`src/rtl/ddr_axi_rd_master_pkg.sv`:
```
// Shared configuration and constants for the DDR ring read/write masters.
// Both masters must agree on the ring geometry, so it lives here.
package ddr_axi_rd_master_pkg;

  localparam int          CFG_DATA_WIDTH  = 128;
  localparam int          CFG_ADDR_WIDTH  = 32;
  localparam int          CFG_BURST_LEN   = 16;
  localparam logic [31:0] CFG_BASE_ADDR   = 32'h0000_0000;
  localparam int          CFG_RING_BURSTS = 4096;
  localparam int          CFG_HOLDOFF     = 8;

  localparam logic [1:0] AXI_BURST_INCR = 2'b01;
  localparam logic [1:0] AXI_RESP_OKAY  = 2'b00;

  typedef enum logic [1:0] {
    ST_IDLE = 2'd0,
    ST_ADDR = 2'd1,
    ST_DATA = 2'd2,
    ST_HOLD = 2'd3
  } rd_state_e;

  // AxSIZE encoding for a beat of the given byte width
  function automatic logic [2:0] axi_size_f(input int bytes);
    return 3'($clog2(bytes));
  endfunction

endpackage

```
`src/rtl/ddr_axi_rd_master_if.sv`:
```
// AXI4 read-address and read-data channels between the read master and DDR.
interface ddr_axi_rd_master_if #(
  parameter int DATA_W = 128,
  parameter int ADDR_W = 32
) ();

  logic [ADDR_W-1:0] M_AXI_ARADDR;
  logic [7:0]        M_AXI_ARLEN;
  logic [2:0]        M_AXI_ARSIZE;
  logic [1:0]        M_AXI_ARBURST;
  logic              M_AXI_ARVALID;
  logic              M_AXI_ARREADY;
  logic [DATA_W-1:0] M_AXI_RDATA;
  logic [1:0]        M_AXI_RRESP;
  logic              M_AXI_RLAST;
  logic              M_AXI_RVALID;
  logic              M_AXI_RREADY;

  modport master (
    output M_AXI_ARADDR, M_AXI_ARLEN, M_AXI_ARSIZE, M_AXI_ARBURST, M_AXI_ARVALID,
    input  M_AXI_ARREADY,
    input  M_AXI_RDATA, M_AXI_RRESP, M_AXI_RLAST, M_AXI_RVALID,
    output M_AXI_RREADY
  );

  modport slave (
    input  M_AXI_ARADDR, M_AXI_ARLEN, M_AXI_ARSIZE, M_AXI_ARBURST, M_AXI_ARVALID,
    output M_AXI_ARREADY,
    output M_AXI_RDATA, M_AXI_RRESP, M_AXI_RLAST, M_AXI_RVALID,
    input  M_AXI_RREADY
  );

endinterface

```
`src/rtl/ddr_ring_occupancy.sv`:
```
// Up/down burst counter for the DDR ring. Saturates at RING_BURSTS and
// raises a sticky overflow flag if an increment arrives while full.
module ddr_ring_occupancy
  import ddr_axi_rd_master_pkg::*;
#(
  parameter int RING_BURSTS = CFG_RING_BURSTS,
  parameter int CNT_W       = $clog2(RING_BURSTS + 1)
) (
  input  logic             clk,
  input  logic             rst_n,
  input  logic             inc,
  input  logic             dec,
  output logic [CNT_W-1:0] count,
  output logic             ovf
);

  logic [CNT_W-1:0] count_q, count_d;
  logic             ovf_q, ovf_d;

  // Next count: simultaneous inc/dec cancel; inc at full saturates and flags
  always_comb begin
    count_d = count_q;
    ovf_d   = ovf_q;
    case ({inc, dec})
      2'b10: begin
        if (count_q == CNT_W'(RING_BURSTS)) begin
          ovf_d = 1'b1;
        end else begin
          count_d = count_q + CNT_W'(1);
        end
      end
      2'b01: begin
        if (count_q != '0) begin
          count_d = count_q - CNT_W'(1);
        end else begin
          count_d = count_q;
        end
      end
      default: count_d = count_q;
    endcase
  end

  // Occupancy state registers
  always_ff @(posedge clk or negedge rst_n) begin
    if (!rst_n) begin
      count_q <= '0;
      ovf_q   <= 1'b0;
    end else begin
      count_q <= count_d;
      ovf_q   <= ovf_d;
    end
  end

  assign count = count_q;
  assign ovf   = ovf_q;

endmodule

```
`src/rtl/ddr_axi_rd_master.sv`:
```
// AXI4 read master feeding the DDR read FIFO from a ring of fixed-length
// INCR bursts. One burst outstanding at a time; a holdoff gap after each
// burst lets the FIFO's synchronised refill request settle.
module ddr_axi_rd_master
  import ddr_axi_rd_master_pkg::*;
#(
  parameter int                            C_M_AXI_DATA_WIDTH = CFG_DATA_WIDTH,
  parameter int                            C_M_AXI_ADDR_WIDTH = CFG_ADDR_WIDTH,
  parameter int                            BURST_LEN          = CFG_BURST_LEN,
  parameter logic [C_M_AXI_ADDR_WIDTH-1:0] BASE_ADDR          = CFG_BASE_ADDR,
  parameter int                            RING_BURSTS        = CFG_RING_BURSTS,
  parameter int                            HOLDOFF            = CFG_HOLDOFF,
  parameter int                            AVAIL_W            = $clog2(RING_BURSTS + 1)
) (
  input  logic                          M_AXI_ACLK,
  input  logic                          M_AXI_ARESETN,
  input  logic                          ddr_rd_en,
  input  logic                          wr_burst_done,
  input  logic                          fifo_full,
  ddr_axi_rd_master_if.master           m_axi,
  output logic [C_M_AXI_DATA_WIDTH-1:0] fifo_din,
  output logic                          fifo_wr_en,
  output logic [AVAIL_W-1:0]            avail_bursts,
  output logic [3:0]                    err_flags
);

  localparam int AW     = C_M_AXI_ADDR_WIDTH;
  localparam int DW     = C_M_AXI_DATA_WIDTH;
  localparam int IDX_W  = (RING_BURSTS > 1) ? $clog2(RING_BURSTS) : 1;
  localparam int BEAT_W = (BURST_LEN > 1) ? $clog2(BURST_LEN) : 1;
  // HOLDOFF is expected to be at least 1
  localparam int HOLD_W = (HOLDOFF > 1) ? $clog2(HOLDOFF) : 1;
  localparam logic [AW-1:0] BURST_BYTES = AW'(BURST_LEN * (DW / 8));

  rd_state_e         state_q, state_d;
  logic              arvalid_q, arvalid_d;
  logic [AW-1:0]     araddr_q, araddr_d;
  logic              rready_q, rready_d;
  logic [IDX_W-1:0]  idx_q, idx_d;
  logic [BEAT_W-1:0] beat_q, beat_d;
  logic [HOLD_W-1:0] hold_q, hold_d;
  logic [DW-1:0]     fifo_din_q, fifo_din_d;
  logic              fifo_wr_en_q, fifo_wr_en_d;
  logic [2:0]        err_q, err_d;

  logic               ar_hs_s;
  logic               r_hs_s;
  logic               last_beat_s;
  logic               occ_ovf_s;
  logic [AVAIL_W-1:0] avail_s;

  assign ar_hs_s     = arvalid_q & m_axi.M_AXI_ARREADY;
  assign r_hs_s      = rready_q & m_axi.M_AXI_RVALID;
  assign last_beat_s = (beat_q == BEAT_W'(BURST_LEN - 1));

  ddr_ring_occupancy #(
    .RING_BURSTS (RING_BURSTS),
    .CNT_W       (AVAIL_W)
  ) u_occ (
    .clk   (M_AXI_ACLK),
    .rst_n (M_AXI_ARESETN),
    .inc   (wr_burst_done),
    .dec   (ar_hs_s),
    .count (avail_s),
    .ovf   (occ_ovf_s)
  );

  // Burst sequencing: request decision, address phase, beat collection, holdoff
  always_comb begin
    state_d      = state_q;
    arvalid_d    = arvalid_q;
    araddr_d     = araddr_q;
    rready_d     = rready_q;
    idx_d        = idx_q;
    beat_d       = beat_q;
    hold_d       = hold_q;
    fifo_din_d   = fifo_din_q;
    fifo_wr_en_d = 1'b0;
    err_d        = err_q;
    // Writing into a full FIFO loses data; RREADY is deliberately not throttled
    err_d[2]     = err_q[2] | (fifo_wr_en_q & fifo_full);

    case (state_q)
      ST_IDLE: begin
        if (ddr_rd_en && (avail_s != '0)) begin
          state_d   = ST_ADDR;
          arvalid_d = 1'b1;
          araddr_d  = BASE_ADDR + (AW'(idx_q) * BURST_BYTES);
        end else begin
          state_d = ST_IDLE;
        end
      end
      ST_ADDR: begin
        if (ar_hs_s) begin
          state_d   = ST_DATA;
          arvalid_d = 1'b0;
          rready_d  = 1'b1;
          beat_d    = '0;
          if (idx_q == IDX_W'(RING_BURSTS - 1)) begin
            idx_d = '0;
          end else begin
            idx_d = idx_q + IDX_W'(1);
          end
        end else begin
          state_d = ST_ADDR;
        end
      end
      ST_DATA: begin
        if (r_hs_s) begin
          fifo_din_d   = m_axi.M_AXI_RDATA;
          fifo_wr_en_d = 1'b1;
          err_d[0]     = err_q[0] | (m_axi.M_AXI_RRESP != AXI_RESP_OKAY);
          err_d[1]     = err_q[1] | (m_axi.M_AXI_RLAST != last_beat_s);
          // The burst always ends on the beat count, whatever RLAST says
          if (last_beat_s) begin
            state_d  = ST_HOLD;
            rready_d = 1'b0;
            beat_d   = '0;
            hold_d   = '0;
          end else begin
            beat_d = beat_q + BEAT_W'(1);
          end
        end else begin
          state_d = ST_DATA;
        end
      end
      ST_HOLD: begin
        if (hold_q == HOLD_W'(HOLDOFF - 1)) begin
          state_d = ST_IDLE;
        end else begin
          hold_d = hold_q + HOLD_W'(1);
        end
      end
      default: begin
        state_d   = ST_IDLE;
        arvalid_d = 1'b0;
        rready_d  = 1'b0;
      end
    endcase
  end

  // State and registered outputs
  always_ff @(posedge M_AXI_ACLK or negedge M_AXI_ARESETN) begin
    if (!M_AXI_ARESETN) begin
      state_q      <= ST_IDLE;
      arvalid_q    <= 1'b0;
      araddr_q     <= BASE_ADDR;
      rready_q     <= 1'b0;
      idx_q        <= '0;
      beat_q       <= '0;
      hold_q       <= '0;
      fifo_din_q   <= '0;
      fifo_wr_en_q <= 1'b0;
      err_q        <= 3'b000;
    end else begin
      state_q      <= state_d;
      arvalid_q    <= arvalid_d;
      araddr_q     <= araddr_d;
      rready_q     <= rready_d;
      idx_q        <= idx_d;
      beat_q       <= beat_d;
      hold_q       <= hold_d;
      fifo_din_q   <= fifo_din_d;
      fifo_wr_en_q <= fifo_wr_en_d;
      err_q        <= err_d;
    end
  end

  assign m_axi.M_AXI_ARADDR  = araddr_q;
  assign m_axi.M_AXI_ARVALID = arvalid_q;
  assign m_axi.M_AXI_ARLEN   = 8'(BURST_LEN - 1);
  assign m_axi.M_AXI_ARSIZE  = axi_size_f(DW / 8);
  assign m_axi.M_AXI_ARBURST = AXI_BURST_INCR;
  assign m_axi.M_AXI_RREADY  = rready_q;

  assign fifo_din     = fifo_din_q;
  assign fifo_wr_en   = fifo_wr_en_q;
  assign avail_bursts = avail_s;
  assign err_flags    = {occ_ovf_s, err_q};

endmodule
```
`src/flat_wrapper.sv`:
```
// flat-port wrapper written by rule: the top's interface ports become plain ports
module ddr_axi_rd_master_flat import ddr_axi_rd_master_pkg::*;
#(
  parameter int                            C_M_AXI_DATA_WIDTH = CFG_DATA_WIDTH,
  parameter int                            C_M_AXI_ADDR_WIDTH = CFG_ADDR_WIDTH,
  parameter int                            BURST_LEN          = CFG_BURST_LEN,
  parameter logic [C_M_AXI_ADDR_WIDTH-1:0] BASE_ADDR          = CFG_BASE_ADDR,
  parameter int                            RING_BURSTS        = CFG_RING_BURSTS,
  parameter int                            HOLDOFF            = CFG_HOLDOFF,
  parameter int                            AVAIL_W            = $clog2(RING_BURSTS + 1)
)
  (M_AXI_ACLK, M_AXI_ARESETN, ddr_rd_en, wr_burst_done, fifo_full, fifo_din, fifo_wr_en, avail_bursts, err_flags, m_axi_M_AXI_ARADDR, m_axi_M_AXI_ARLEN, m_axi_M_AXI_ARSIZE, m_axi_M_AXI_ARBURST, m_axi_M_AXI_ARVALID, m_axi_M_AXI_ARREADY, m_axi_M_AXI_RDATA, m_axi_M_AXI_RRESP, m_axi_M_AXI_RLAST, m_axi_M_AXI_RVALID, m_axi_M_AXI_RREADY);
  ddr_axi_rd_master_if m_axi_i ();
  input  logic M_AXI_ACLK;
  input  logic M_AXI_ARESETN;
  input  logic ddr_rd_en;
  input  logic wr_burst_done;
  input  logic fifo_full;
  output logic [C_M_AXI_DATA_WIDTH-1:0] fifo_din;
  output logic fifo_wr_en;
  output logic [AVAIL_W-1:0] avail_bursts;
  output logic [3:0] err_flags;
  output wire logic [$bits(m_axi_i.M_AXI_ARADDR)-1:0] m_axi_M_AXI_ARADDR;
  output wire logic [$bits(m_axi_i.M_AXI_ARLEN)-1:0] m_axi_M_AXI_ARLEN;
  output wire logic [$bits(m_axi_i.M_AXI_ARSIZE)-1:0] m_axi_M_AXI_ARSIZE;
  output wire logic [$bits(m_axi_i.M_AXI_ARBURST)-1:0] m_axi_M_AXI_ARBURST;
  output wire logic [$bits(m_axi_i.M_AXI_ARVALID)-1:0] m_axi_M_AXI_ARVALID;
  input wire logic [$bits(m_axi_i.M_AXI_ARREADY)-1:0] m_axi_M_AXI_ARREADY;
  input wire logic [$bits(m_axi_i.M_AXI_RDATA)-1:0] m_axi_M_AXI_RDATA;
  input wire logic [$bits(m_axi_i.M_AXI_RRESP)-1:0] m_axi_M_AXI_RRESP;
  input wire logic [$bits(m_axi_i.M_AXI_RLAST)-1:0] m_axi_M_AXI_RLAST;
  input wire logic [$bits(m_axi_i.M_AXI_RVALID)-1:0] m_axi_M_AXI_RVALID;
  output wire logic [$bits(m_axi_i.M_AXI_RREADY)-1:0] m_axi_M_AXI_RREADY;
  assign m_axi_M_AXI_ARADDR = m_axi_i.M_AXI_ARADDR;
  assign m_axi_M_AXI_ARLEN = m_axi_i.M_AXI_ARLEN;
  assign m_axi_M_AXI_ARSIZE = m_axi_i.M_AXI_ARSIZE;
  assign m_axi_M_AXI_ARBURST = m_axi_i.M_AXI_ARBURST;
  assign m_axi_M_AXI_ARVALID = m_axi_i.M_AXI_ARVALID;
  assign m_axi_i.M_AXI_ARREADY = m_axi_M_AXI_ARREADY;
  assign m_axi_i.M_AXI_RDATA = m_axi_M_AXI_RDATA;
  assign m_axi_i.M_AXI_RRESP = m_axi_M_AXI_RRESP;
  assign m_axi_i.M_AXI_RLAST = m_axi_M_AXI_RLAST;
  assign m_axi_i.M_AXI_RVALID = m_axi_M_AXI_RVALID;
  assign m_axi_M_AXI_RREADY = m_axi_i.M_AXI_RREADY;
  ddr_axi_rd_master #(.C_M_AXI_DATA_WIDTH(C_M_AXI_DATA_WIDTH), .C_M_AXI_ADDR_WIDTH(C_M_AXI_ADDR_WIDTH), .BURST_LEN(BURST_LEN), .BASE_ADDR(BASE_ADDR), .RING_BURSTS(RING_BURSTS), .HOLDOFF(HOLDOFF), .AVAIL_W(AVAIL_W)) u_core (.M_AXI_ACLK(M_AXI_ACLK), .M_AXI_ARESETN(M_AXI_ARESETN), .ddr_rd_en(ddr_rd_en), .wr_burst_done(wr_burst_done), .fifo_full(fifo_full), .m_axi(m_axi_i), .fifo_din(fifo_din), .fifo_wr_en(fifo_wr_en), .avail_bursts(avail_bursts), .err_flags(err_flags));
endmodule
```
`config.mk`:
```
export PLATFORM = ihp-sg13g2
export DESIGN_NAME = ddr_axi_rd_master_flat
export DESIGN_NICKNAME = d
export VERILOG_FILES = /design/src/rtl/ddr_axi_rd_master_pkg.sv /design/src/rtl/ddr_axi_rd_master_if.sv /design/src/rtl/ddr_ring_occupancy.sv /design/src/rtl/ddr_axi_rd_master.sv /design/src/flat_wrapper.sv
export SDC_FILE = /design/constraint.sdc
export NUM_CORES = 1
export LEC_CHECK = 0
export BUFFER_PORTS_ARGS = -buffer_cell sg13g2_buf_2
export CAP_MARGIN = 10
export CORE_UTILIZATION = 53
export CTS_CLUSTER_SIZE = 4
export DETAILED_ROUTE_END_ITERATION = 8
export PLACE_DENSITY = 0.87
export SYNTH_ARGS = -nofsm -noshare
export SYNTH_HDL_FRONTEND = slang
export SYNTH_SLANG_ARGS = --single-unit
```
`constraint.sdc`:
```
create_clock -name M_AXI_ACLK -period 2.3 [get_ports M_AXI_ACLK]
set_input_delay 0.23 -clock M_AXI_ACLK [delete_from_list [all_inputs] [get_ports M_AXI_ACLK]]
set_output_delay 0.23 -clock M_AXI_ACLK [all_outputs]
set_load 0.05 [all_outputs]
```
==> results of run 1 <==
final cells by class:
cell class	instances	area, µm²
inverter	8	43.5
tie	33	240
clock buffer	49	1500
fill	1011	7380
timing repair buffer	356	3230
sequential	181	8870
clock inverter	11	59.9
multi-input combinational	297	4210
cells in the final DEF (no fill, tap or decap), types with 10 or more instances in the layout:
cell	n
nand4_1	10
nand3_1	11
buf_8	36
o21ai_1	21
nor2_1	14
dfrbpq_1	181
inv_1	19
buf_16	16
buf_1	39
nand2_1	13
xnor2_1	14
nand2b_1	11
tielo	27
mux2_1	142
xor2_1	11
buf_2	310
synthesized netlist by cell type:
| cell type | number |
|---|---|
| a21o_1 | 4 |
| a21oi_1 | 7 |
| a21oi_2 | 1 |
| a22oi_1 | 3 |
| and2_1 | 5 |
| and3_1 | 6 |
| buf_1 | 56 |
| buf_16 | 1 |
| buf_2 | 2 |
| buf_4 | 4 |
| buf_8 | 4 |
| dfrbpq_1 | 181 |
| inv_1 | 8 |
| mux2_1 | 142 |
| nand2_1 | 13 |
| nand2b_1 | 11 |
| nand2b_2 | 1 |
| nand3_1 | 11 |
| nand3b_1 | 3 |
| nand4_1 | 10 |
| nor2_1 | 14 |
| nor2b_1 | 2 |
| nor3_1 | 6 |
| nor4_1 | 2 |
| nor4_2 | 3 |
| o21ai_1 | 21 |
| or2_1 | 3 |
| or3_1 | 2 |
| or4_1 | 2 |
| tiehi | 1 |
| tielo | 1 |
| xnor2_1 | 14 |
| xor2_1 | 11 |
per-layer routing:
layer   vias up  wire length (µm)  part of all wire
Metal5        -                 3          0.000094
Metal4        2               180            0.0056
Metal3       56             15200              0.48
Metal2     2546             16500              0.52
Metal1     2771                 -                 -
power groups by stage:
stage | Clock, W | Combinational, W | Sequential [W]
after floorplan | 0 | 0.00134 | 0.00861
after global placement | 0 | 0.00474 | 0.00659
after detailed placement | 0 | 0.00477 | 0.00664
after CTS | 0.00309 | 0.00483 | 0.00665
after global routing | 0.00322 | 0.00501 | 0.00674
final | 0.00307 | 0.00482 | 0.00664
stage by stage:
stage / power, W / worst slack, ns / area (µm²) / hold WS, ns
detailed placement: 0.0114 / 0.679 / 16600 / 0.276
CTS: 0.0146 / 0.681 / 18100 / 0.0267
finish: 0.0145 / 0.680 / 18200 / 0.0469
floorplan: 0.00995 / 0.864 / 14000 / 0.256
global placement: 0.0113 / 0.758 / 16600 / 0.267
global route: 0.0150 / 0.535 / 18200 / 0.000183
how the worst min path moves through the flow:
stage                                                 end  slack, ns  depth (start not counted)
after detailed placement     u_core.idx_q[11]$_DFFE_PN0P_       0.28                          1
after floorplan              u_core.idx_q[11]$_DFFE_PN0P_       0.26                          1
after global placement       u_core.idx_q[11]$_DFFE_PN0P_       0.27                          1
after CTS                 u_core.fifo_din[33]$_DFFE_PN0P_       0.03                          2
after global routing      u_core.fifo_din[53]$_DFFE_PN0P_     0.0002                          2
final                     u_core.fifo_din[53]$_DFFE_PN0P_       0.05                          2
what timing repair did:
| action | 4_1_cts | 5_1_grt |
|---|---|---|
| setup endpoints to repair | 0 | 0 |
| hold buffers | 0 | 1 |
| hold endpoints to repair | 0 | 1 |
| resized for setup | 0 | 0 |
worst max-delay path: stages, from the launching register on:
cell and delay [ns]:
dfrbpq_1 0.23, or4_1 0.25, nor4_2 0.29, nand2b_2 0.09
nand3_1 0.17, buf_1 0.25, mux2_1 0.21
flip-flops by register name, indices dropped and copies added (netlist names):
| signal | count |
|---|---|
| u_core.hold_q | 3 |
| u_core.m_axi.M_AXI_ARADDR | 12 |
| u_core.m_axi.M_AXI_RREADY | 1 |
| u_core.state_q | 2 |
| u_core.beat_q | 4 |
| u_core.idx_q | 12 |
| u_core.err_q | 3 |
| u_core.u_occ.ovf | 1 |
| u_core.m_axi.M_AXI_ARVALID | 1 |
| u_core.fifo_wr_en | 1 |
| u_core.u_occ.count | 13 |
| u_core.fifo_din | 128 |
cells by family (layout without fill, tap and decap cells):
kind of cell	Yosys count	count (layout)
flops	181	181
mux	142	142
simple gates	94	94
buf+inv	75	424
compound gates	36	36
xor+xnor	25	25
other cells	2	33
==> run_results.csv, run 1 <==
group,metric,value,unit
critical_path,start_kind,"flip-flop",
final_layout,nNetsFinal,1064,
pwr,switching_share,0.324,
critical_path,cp-startpoint,"u_core.u_occ.count[9]$_DFFE_PN0P_",
clock_tree,root_buffer,"buf_8",
synth,synth_top_area_cell,"dfrbpq_1",
grt,metal3_usage,0.181,
die,initial_core_util,0.539,
clock_tree,clockBufferDepth,3,
critical_path,worstSetupPathType,"reg -> reg",
hold_path,hold_path.class,"in -> reg",
die,die_area,0.0385,mm²
timing,hold_violations,0,
route,firstDrtPassIters,4,
route,wire_per_inst,34.1,µm
critical_path,cp-endpoint,"u_core.m_axi.M_AXI_ARADDR[14]$_DFFE_PN0P_",
clock_tree,numCtsBuffers,49,
critical_path,crit_required,2.54,ns
grt,grt_pass1_vias,5788,
critical_path,cp.arrival,1.86,ns
job,maxCapViolCount,0,
grt,antenna_found_initial,0,
placed_design,place_inst,874,
timing,setup_violations,0,
synth,synthesis.area,0.0138,mm²
pwr,seq_power_share,0.457,
status,violations,"fanout limit",
grt,gr-usage-metal2,0.258,
synth,yosys-top-cells-area,"dfrbpq_1 (64%), mux2_1 (19%), buf_1 (3.0%)",
synth,ys_seq_area_frac,0.644,
timing,tns,0,ns
synth,synth_compound_area_frac,0.0256,
die,die_width,196,µm
timing,rsz0062_at_grt,"false",
die,die_y,196,µm
grt,grt_util_all_layers,0.108,
synth,synth_cell_types,33,
route,viasPerCell,5.75,
route,wirelength,31.9,mm
synth,synthSimpleGateAreaFrac,0.0669,
pwr,p_leak,633,nW
die,io-pin-count,331,
synth,yosysTopAreaCellShare,0.644,
final_layout,fin_cells,935,
timing,drv_slew,0,
timing,relSlewSlack,0.823,
grt,gr-max-usage-layer,"Metal2",
placed_design,gp_congestion,0.603,
die,rows,42,
critical_path,r2r_slack,0.68,ns
timing,drv_fanout,1,
timing,tightest_slew,0.443,ns
synth,netlist_instances,555,
clock_tree,post-cts-setup-buffer-count,0,
critical_path,setup.worst_path.end_class,"flip-flop",
final_layout,layout-drive-gt1-share,0.396,
pwr,power_frac_clock,0.211,
placed_design,io_buffers,297,
synth,synthMuxAreaShare,0.187,
pwr,vdd.ir_drop.worst,7540,µV
critical_path,rr_startpoint,"u_core.u_occ.count[9]$_DFFE_PN0P_",
critical_path,rr_endpoint,"u_core.m_axi.M_AXI_ARADDR[14]$_DFFE_PN0P_",
route,post-route-drc-count,0,
pwr,pwr-share-comb,0.331,
synth,synth_comb_area_leader,"multiplexers",
route,first_iter_violations,256,
synth,syn_avg_cell_area,24.8,µm²
critical_path,cp_max_fo,8,
final_layout,post-route-util,0.711,
hold_path,worstHoldStart,"m_axi_M_AXI_RDATA[53]",
critical_path,r2r_cells,6,
final_layout,syn2layout_area_growth,31.9,%
grt,grtUsagemetal4,0,
synth,ys_seq_elements,181,
grt,grt_remaining_overflow,0,
timing,clock_skew,0.0174,ns
die,num_tap_cells,0,
clock_tree,cts.sinks,181,
clock_tree,clk_latency,0.38,ns
final_layout,diodes,0,
synth,synth-xor-area-share,0.0264,
grt,grt_pass1_wl,46.5,mm
placed_design,place_hpwl,23.9,mm
die,core-area,0.0255,mm²
synth,yosysWarnings,1,
clock_tree,path_clk_slew,0.03,ns
status,run_status,"complete, but fails checks",
pwr,power_density,801,mW/mm²
timing,min_period,1.62,ns
grt,grt_start_max_net_pins,17,
route,postRouteAntennaNets,0,
route,vias,5375,
timing,timing.final.crit_share,0.704,
pwr,p_int,0.00982,W
pwr,switchingPower,0.00472,W
timing,fmax,0.617,GHz
clock_tree,htree_levels,5,
clock_tree,cts_tree,"done",
(Power assumes the default switching activity.)
==> inputs of run 2 (changes only) <==
Settings changed: CORE_UTILIZATION 53 to 49, PLACE_DENSITY 0.87 to 0.81.
Clock period 2.3 ns to 1.51 ns, I/O delays scaled along.
==> run 2 against run 1 <==
First-iteration DRC count up 70%. Core utilization is 4.2 points higher. Flip-flop and latch count is the same. The flow still finishes with violations (fanout limit). Setup slack worse by 0.54 ns. Clock skew decreased by 0.0016 ns. Global-route usage is 2.0 points higher. Non-clock buffer count up 147. Highest routed layer unchanged.
==> run_results.csv, run 2 (synthesized netlist as in run 1, its figures left out) <==
group,metric,value,unit
route,post-route-drc-count,0,
timing,tns,0,ns
critical_path,crit_chain,"or3_1 -> nor4_2 -> nand2b_2 -> nand3_1 -> buf_8 -> mux2_1",
final_layout,diodes,0,
pwr,vdd.ir_drop.worst,12200,µV
clock_tree,htree_levels,5,
pwr,p_leak,649,nW
final_layout,fin_cells,1082,
final_layout,layout_common_cells,"buf_2 (309), dfrbpq_1 (181), mux2_1 (142), dlygate4sd3_1 (131), buf_1 (51)",
timing,tightest_slew,0.408,ns
route,postRouteAntennaNets,0,
critical_path,crit_required,1.76,ns
status,violations,"fanout limit",
critical_path,max_stage_delay,0.34,ns
grt,grt_start_max_net_pins,17,
clock_tree,numCtsBuffers,49,
clock_tree,post_cts_resized,0,
timing,timing.final.crit_share,0.906,
die,core-area,0.0272,mm²
placed_design,place_inst,888,
timing,fmax,0.731,GHz
clock_tree,clk_latency,0.38,ns
final_layout,final-seq-area,0.00887,mm²
critical_path,start_kind,"flip-flop",
status,run_status,"complete, but fails checks",
final_layout,multi_input_area,0.00421,mm²
route,viasPerCell,5.95,
clock_tree,clockBufferDepth,3,
pwr,power.total,0.0229,W
timing,drv_slew,0,
clock_tree,cts.sinks,181,
route,wire_per_inst,37.4,µm
die,die_y,203,µm
clock_tree,root_buffer,"buf_8",
route,vias,6441,
job,maxCapViolCount,0,
grt,grt_remaining_overflow,0,
die,num_tap_cells,0,
route,first_iter_violations,435,
die,rows,43,
timing,setup_violations,0,
timing,rsz0062_at_grt,"false",
timing,drv_fanout,1,
critical_path,worstSetupPathType,"reg -> reg",
clock_tree,path_clk_slew,0.03,ns
grt,grt_util_all_layers,0.128,
timing,min_period,1.37,ns
clock_tree,cts_tree,"done",
die,die_width,203,µm
die,die_area,0.0410,mm²
critical_path,cp_top_family,"simple AND/OR/NAND/NOR gates",
critical_path,cp_max_fo,8,
die,initial_core_util,0.507,
route,firstDrtPassIters,5,
grt,grt_pass1_wl,57.8,mm
pwr,power_density,1120,mW/mm²
critical_path,crit_buf_inv,1,
die,io-pin-count,331,
placed_design,gp_congestion,0.615,
placed_design,io_buffers,297,
final_layout,syn2layout_area_growth,48.6,%
critical_path,cp.arrival,1.62,ns
final_layout,final_common_cell,"buf_2",
grt,antenna_found_initial,0,
critical_path,crit_path_top_delay_cell,"nand3_1",
final_layout,layout-drive-gt1-share,0.347,
placed_design,pre_cts_slack,0.158,ns
critical_path,setup.worst_path.end_class,"flip-flop",
placed_design,place_hpwl,24.8,mm
hold_path,hold_path.class,"in -> reg",
timing,finalWorstSetupSlack,0.142,ns
final_layout,nNetsFinal,1211,
final_layout,largest_register_ffs,128,
final_layout,num-fill-cells,946,
route,wirelength,40.5,mm
grt,grt_pass1_vias,6675,
timing,hold_violations,0,
timing,relSlewSlack,0.837,
timing,clock_skew,0.0159,ns
-- run 2: area by class of cell --
class / instances / share of cell area
sequential: 181 / 0.434
tie: 33 / 0.0117
clock inverter: 11 / 0.00293
timing repair buffer: 503 / 0.270
inverter: 8 / 0.00213
multi-input combinational: 297 / 0.206
clock buffer: 49 / 0.0736
-- run 2: final timing paths --
| path | depth (start not counted) | from | slack [ns] | end |
|---|---|---|---|---|
| max | 6 | u_core.u_occ.count[0]$_DFFE_PN0P_ | 0.14 | u_core.m_axi.M_AXI_ARADDR[12]$_DFFE_PN0P_ |
| min reg2reg | 1 | u_core.err_q[1]$_DFFE_PN0P_ | 0.28 | u_core.err_q[1]$_DFFE_PN0P_ |
| max in group asynchronous | 3 | M_AXI_ARESETN | 0.88 | u_core.fifo_din[82]$_DFFE_PN0P_ |
| min in group asynchronous | 2 | M_AXI_ARESETN | 0.21 | u_core.fifo_din[28]$_DFFE_PN0P_ |
| min | 3 | m_axi_M_AXI_RVALID | 0.05 | u_core.fifo_wr_en$_DFF_PN0_ |
| max reg2reg | 6 | u_core.u_occ.count[0]$_DFFE_PN0P_ | 0.14 | u_core.m_axi.M_AXI_ARADDR[12]$_DFFE_PN0P_ |
-- run 2: power breakdown --
group | switching, W | internal [W] | total (W)
Sequential | 0.000934 | 0.00929 | 0.0102
Combinational | 0.00511 | 0.00273 | 0.00784
Clock | 0.00164 | 0.00317 | 0.00481
-- run 2: what timing repair did --
| action | in CTS | in global routing |
|---|---|---|
| setup endpoints to repair | 0 | 2 |
| hold endpoints to repair | 130 | 0 |
| hold buffers | 131 | 0 |
| setup buffers | 0 | 3 |
-- run 2: per-stage QoR --
step	utilization	hold slack (ns)	instance area (µm²)
3_5_place_dp	0.616	0.277	16700
2_1_floorplan	-	0.248	14000
3_3_place_gp	0.616	0.272	16700
5_1_grt	0.753	0.0478	20400
4_1_cts	0.752	0.0584	20400
6_report	0.753	0.0481	20400
-- run 2: layer usage --
metal   vias up  GRT usage  wire (µm)
Metal1     3046          -          -
Metal2     3173      0.339      22200
Metal3      220      0.180      16500
Metal4        2     0.0118       1670
Metal5        -          0         24
-- run 2: worst reg2reg max path: stages (launching register included) --
cell      delay [ns]
dfrbpq_1        0.25
or3_1           0.21
nor4_2          0.09
nand2b_2        0.03
nand3_1         0.34
buf_8           0.19
mux2_1          0.14
==> inputs of run 3 (changes only) <==
Settings changed: CORE_UTILIZATION 49 to 50, PLACE_DENSITY 0.81 to 0.82, SYNTH_HIERARCHICAL from default to 1.
==> run 3 against run 2 <==
The flow still finishes with violations (fanout limit). Synthesized area is 2.6% higher. Maximum frequency fell by 0.61%. Core utilization shrank 1.3 points. Sequential power hardly changed. Clock skew shrank 0.0069 ns. Combinational power rose by 5.7%. Design area is 0.91% higher. Register-to-register slack is essentially flat. Count of clock-buffer cells in the layout unchanged. Global-route usage shrank 0.068 points. Largest cell class unchanged. Largest power group unchanged.
==> run_results.csv, run 3 <==
group,metric,value,unit
status,run_status,"complete, but fails checks",
status,violations,"fanout limit",
grt,grt_start_max_net_pins,17,
timing,relSlewSlack,0.814,
synth,ys_seq_elements,181,
clock_tree,cts_tree,"done",
synth,netlist_instances,559,
timing,setup_violations,0,
timing,min_period,1.38,ns
die,rows,44,
timing,tns,0,ns
critical_path,max_stage_delay,0.21,ns
die,initial_core_util,0.507,
timing,rsz0062_at_grt,"false",
route,postRouteAntennaNets,0,
placed_design,place_hpwl,24.6,mm
timing,hold_slack,0.0292,ns
route,wl_metal4,2.17,mm
route,vias,6684,
grt,grt_pass1_wl,57.9,mm
timing,hold_violations,0,
final_layout,multi_input_area,0.00437,mm²
die,core-area,0.0279,mm²
clock_tree,clk_latency,0.37,ns
timing,drv_fanout,1,
final_layout,largest_register_ffs,128,
route,post-route-drc-count,0,
timing,drv_slew,0,
synth,synth_top_cells_by_count,"dfrbpq_1 (181), mux2_1 (139), buf_1 (36)",
placed_design,gp_congestion,0.611,
final_layout,syn2layout_area_growth,46.1,%
route,firstDrtPassIters,4,
synth,synth_cell_types,42,
timing,clock_skew,0.00892,ns
synth,synth_ff_type,"dfrbpq_1",
route,wire_per_inst,36.5,µm
placed_design,place_inst,905,
final_layout,num-fill-cells,998,
die,die_y,203,µm
critical_path,crit_buf_inv,2,
grt,grt_pass1_vias,6819,
synth,yosysTopAreaCellShare,0.628,
synth,syn_avg_cell_area,25.3,µm²
critical_path,cp_top_family,"simple AND/OR/NAND/NOR gates",
final_layout,final_area,0.0206,mm²
final_layout,nNetsFinal,1223,
clock_tree,numCtsBuffers,49,
critical_path,start_kind,"flip-flop",
timing,timing.final.crit_share,0.912,
clock_tree,root_buffer,"buf_8",
critical_path,cp_max_fo,8,
die,die_width,203,µm
synth,synth_top_area_cell,"dfrbpq_1",
clock_tree,post-cts-setup-buffer-count,0,
pwr,vdd.ir_drop.worst,10900,µV
grt,antenna_found_initial,0,
final_layout,final_common_cell,"buf_2",
clock_tree,htree_levels,5,
final_layout,diodes,0,
route,wl_metal3,16.9,mm
clock_tree,cts.sinks,181,
hold_path,hold_path.class,"in -> reg",
critical_path,crit_top_cell,"nand2_1",
die,num_tap_cells,0,
final_layout,final-seq-area,0.00887,mm²
grt,grt_util_all_layers,0.127,
route,first_iter_violations,492,
final_layout,layout-drive-gt1-share,0.354,
grt,grt_remaining_overflow,0,
synth,yosys-top-cells-area,"dfrbpq_1 (63%), mux2_1 (18%), buf_8 (2.2%)",
die,die_area,0.0412,mm²
job,maxCapViolCount,0,
synth,ys_seq_area_frac,0.628,
critical_path,cp.arrival,1.62,ns
critical_path,worstSetupPathType,"reg -> reg",
die,io-pin-count,331,
synth,synth.most_common_cell,"dfrbpq_1",
placed_design,placed_cell_area,0.0170,mm²
timing,fmax,0.726,GHz
clock_tree,path_clk_slew,0.03,ns
clock_tree,clockBufferDepth,3,
route,wirelength,39.9,mm
route,viasPerCell,6.11,
critical_path,crit_path_top_delay_cell,"nor2b_2",
timing,tightest_slew,0.467,ns
placed_design,io_buffers,297,
synth,synthesis.area,0.0141,mm²
final_layout,fin_cells,1094,
critical_path,crit_required,1.76,ns
pwr,power_density,1140,mW/mm²
critical_path,crit_chain,"nand2_1 -> inv_1 -> nor2b_2 -> buf_1 -> nand2_1 -> or3_1 -> a21oi_2 -> xor2_1",
critical_path,setup.worst_path.end_class,"flip-flop",
route,wl_metal2,20.9,mm
final_layout,layout_common_cells,"buf_2 (306), dfrbpq_1 (181), mux2_1 (139), dlygate4sd3_1 (129), buf_1 (59)",
pwr,p_leak,683,nW
synth,yosysWarnings,5,
[run 3: cell types whose count changed after synthesis, moves of 3 or more]
| cell | change |
|---|---|
| a21oi_2 | +7 |
| and3_1 | -5 |
| buf_1 | -20 |
| buf_4 | +5 |
| buf_8 | +9 |
| mux2_1 | -3 |
| nand2b_1 | -6 |
| nand4_1 | +12 |
| nor4_1 | +3 |
| o21ai_1 | -7 |
| xor2_1 | +3 |
[run 3: metrics by stage]
stage | utilization | power (W) | setup slack [ns]
3_5_place_dp | 0.608 | 0.0180 | 0.174
3_3_place_gp | 0.608 | 0.0179 | 0.197
2_1_floorplan | - | 0.0158 | 0.118
5_1_grt | 0.740 | 0.0242 | 0.0443
6_report | 0.740 | 0.0235 | 0.133
4_1_cts | 0.740 | 0.0230 | 0.172
[run 3: final timing paths]
| check | slack [ns] | cells after the start | to | start |
|---|---|---|---|---|
| hold / removal | 0.03 | 3 | u_core/err_q[0]$_DFFE_PN0P_ | m_axi_M_AXI_RRESP[1] |
| setup reg to reg | 0.13 | 8 | u_core/u_occ/count[5]$_DFFE_PN0P_ | u_core/m_axi.M_AXI_ARVALID$_DFFE_PN0P_ |
| max in group asynchronous | 0.90 | 3 | u_core/fifo_din[33]$_DFFE_PN0P_ | M_AXI_ARESETN |
| setup / recovery | 0.13 | 8 | u_core/u_occ/count[5]$_DFFE_PN0P_ | u_core/m_axi.M_AXI_ARVALID$_DFFE_PN0P_ |
| min in group asynchronous | 0.14 | 2 | u_core/fifo_din[114]$_DFFE_PN0P_ | M_AXI_ARESETN |
| hold reg to reg | 0.28 | 1 | u_core/idx_q[11]$_DFFE_PN0P_ | u_core/idx_q[11]$_DFFE_PN0P_ |
[run 3: logic make-up after synthesis]
logic type	Yosys count	synth area share
other	2	0.00103
DFF	181	0.628
buffers and inverters	71	0.0611
and+or+nand+nor	99	0.0707
AOI/OAI and AO/OA	37	0.0292
muxes	140	0.180
xor gates and xnor gates	29	0.0298
[run 3: power breakdown]
part           switching [W]  internal, W  total [W]
clock                0.00165      0.00317    0.00482
sequential          0.000992      0.00936     0.0103
combinational        0.00533      0.00297    0.00829
[run 3: layout make-up]
| class | instances | area share |
|---|---|---|
| multi-input combinational | 305 | 0.212 |
| sequential | 181 | 0.430 |
| clock inverter | 11 | 0.00290 |
| tie | 33 | 0.0116 |
| clock buffer | 49 | 0.0729 |
| timing repair buffer | 507 | 0.268 |
| inverter | 8 | 0.00220 |
[run 3: repair_timing]
item / 4_1_cts / 5_1_grt
gates resized for setup: 0 / 0
hold buffers: 129 / 0
hold endpoints to repair: 129 / 0
[run 3: worst register-to-register path: stages, from the launching register on]
cell	delay (ns)
dfrbpq_1	0.20
nand2_1	0.10
inv_1	0.10
nor2b_2	0.21
buf_1	0.19
nand2_1	0.12
or3_1	0.17
a21oi_2	0.08
xor2_1	0.10
[run 3: per-layer routing]
metal | track usage | share of wire | vias up
Metal4 | 0.0127 | 0.054 | 2
Metal1 | - | - | 3116
Metal2 | 0.328 | 0.52 | 3295
Metal5 | 0.000169 | 0.00023 | -
Metal3 | 0.185 | 0.42 | 271
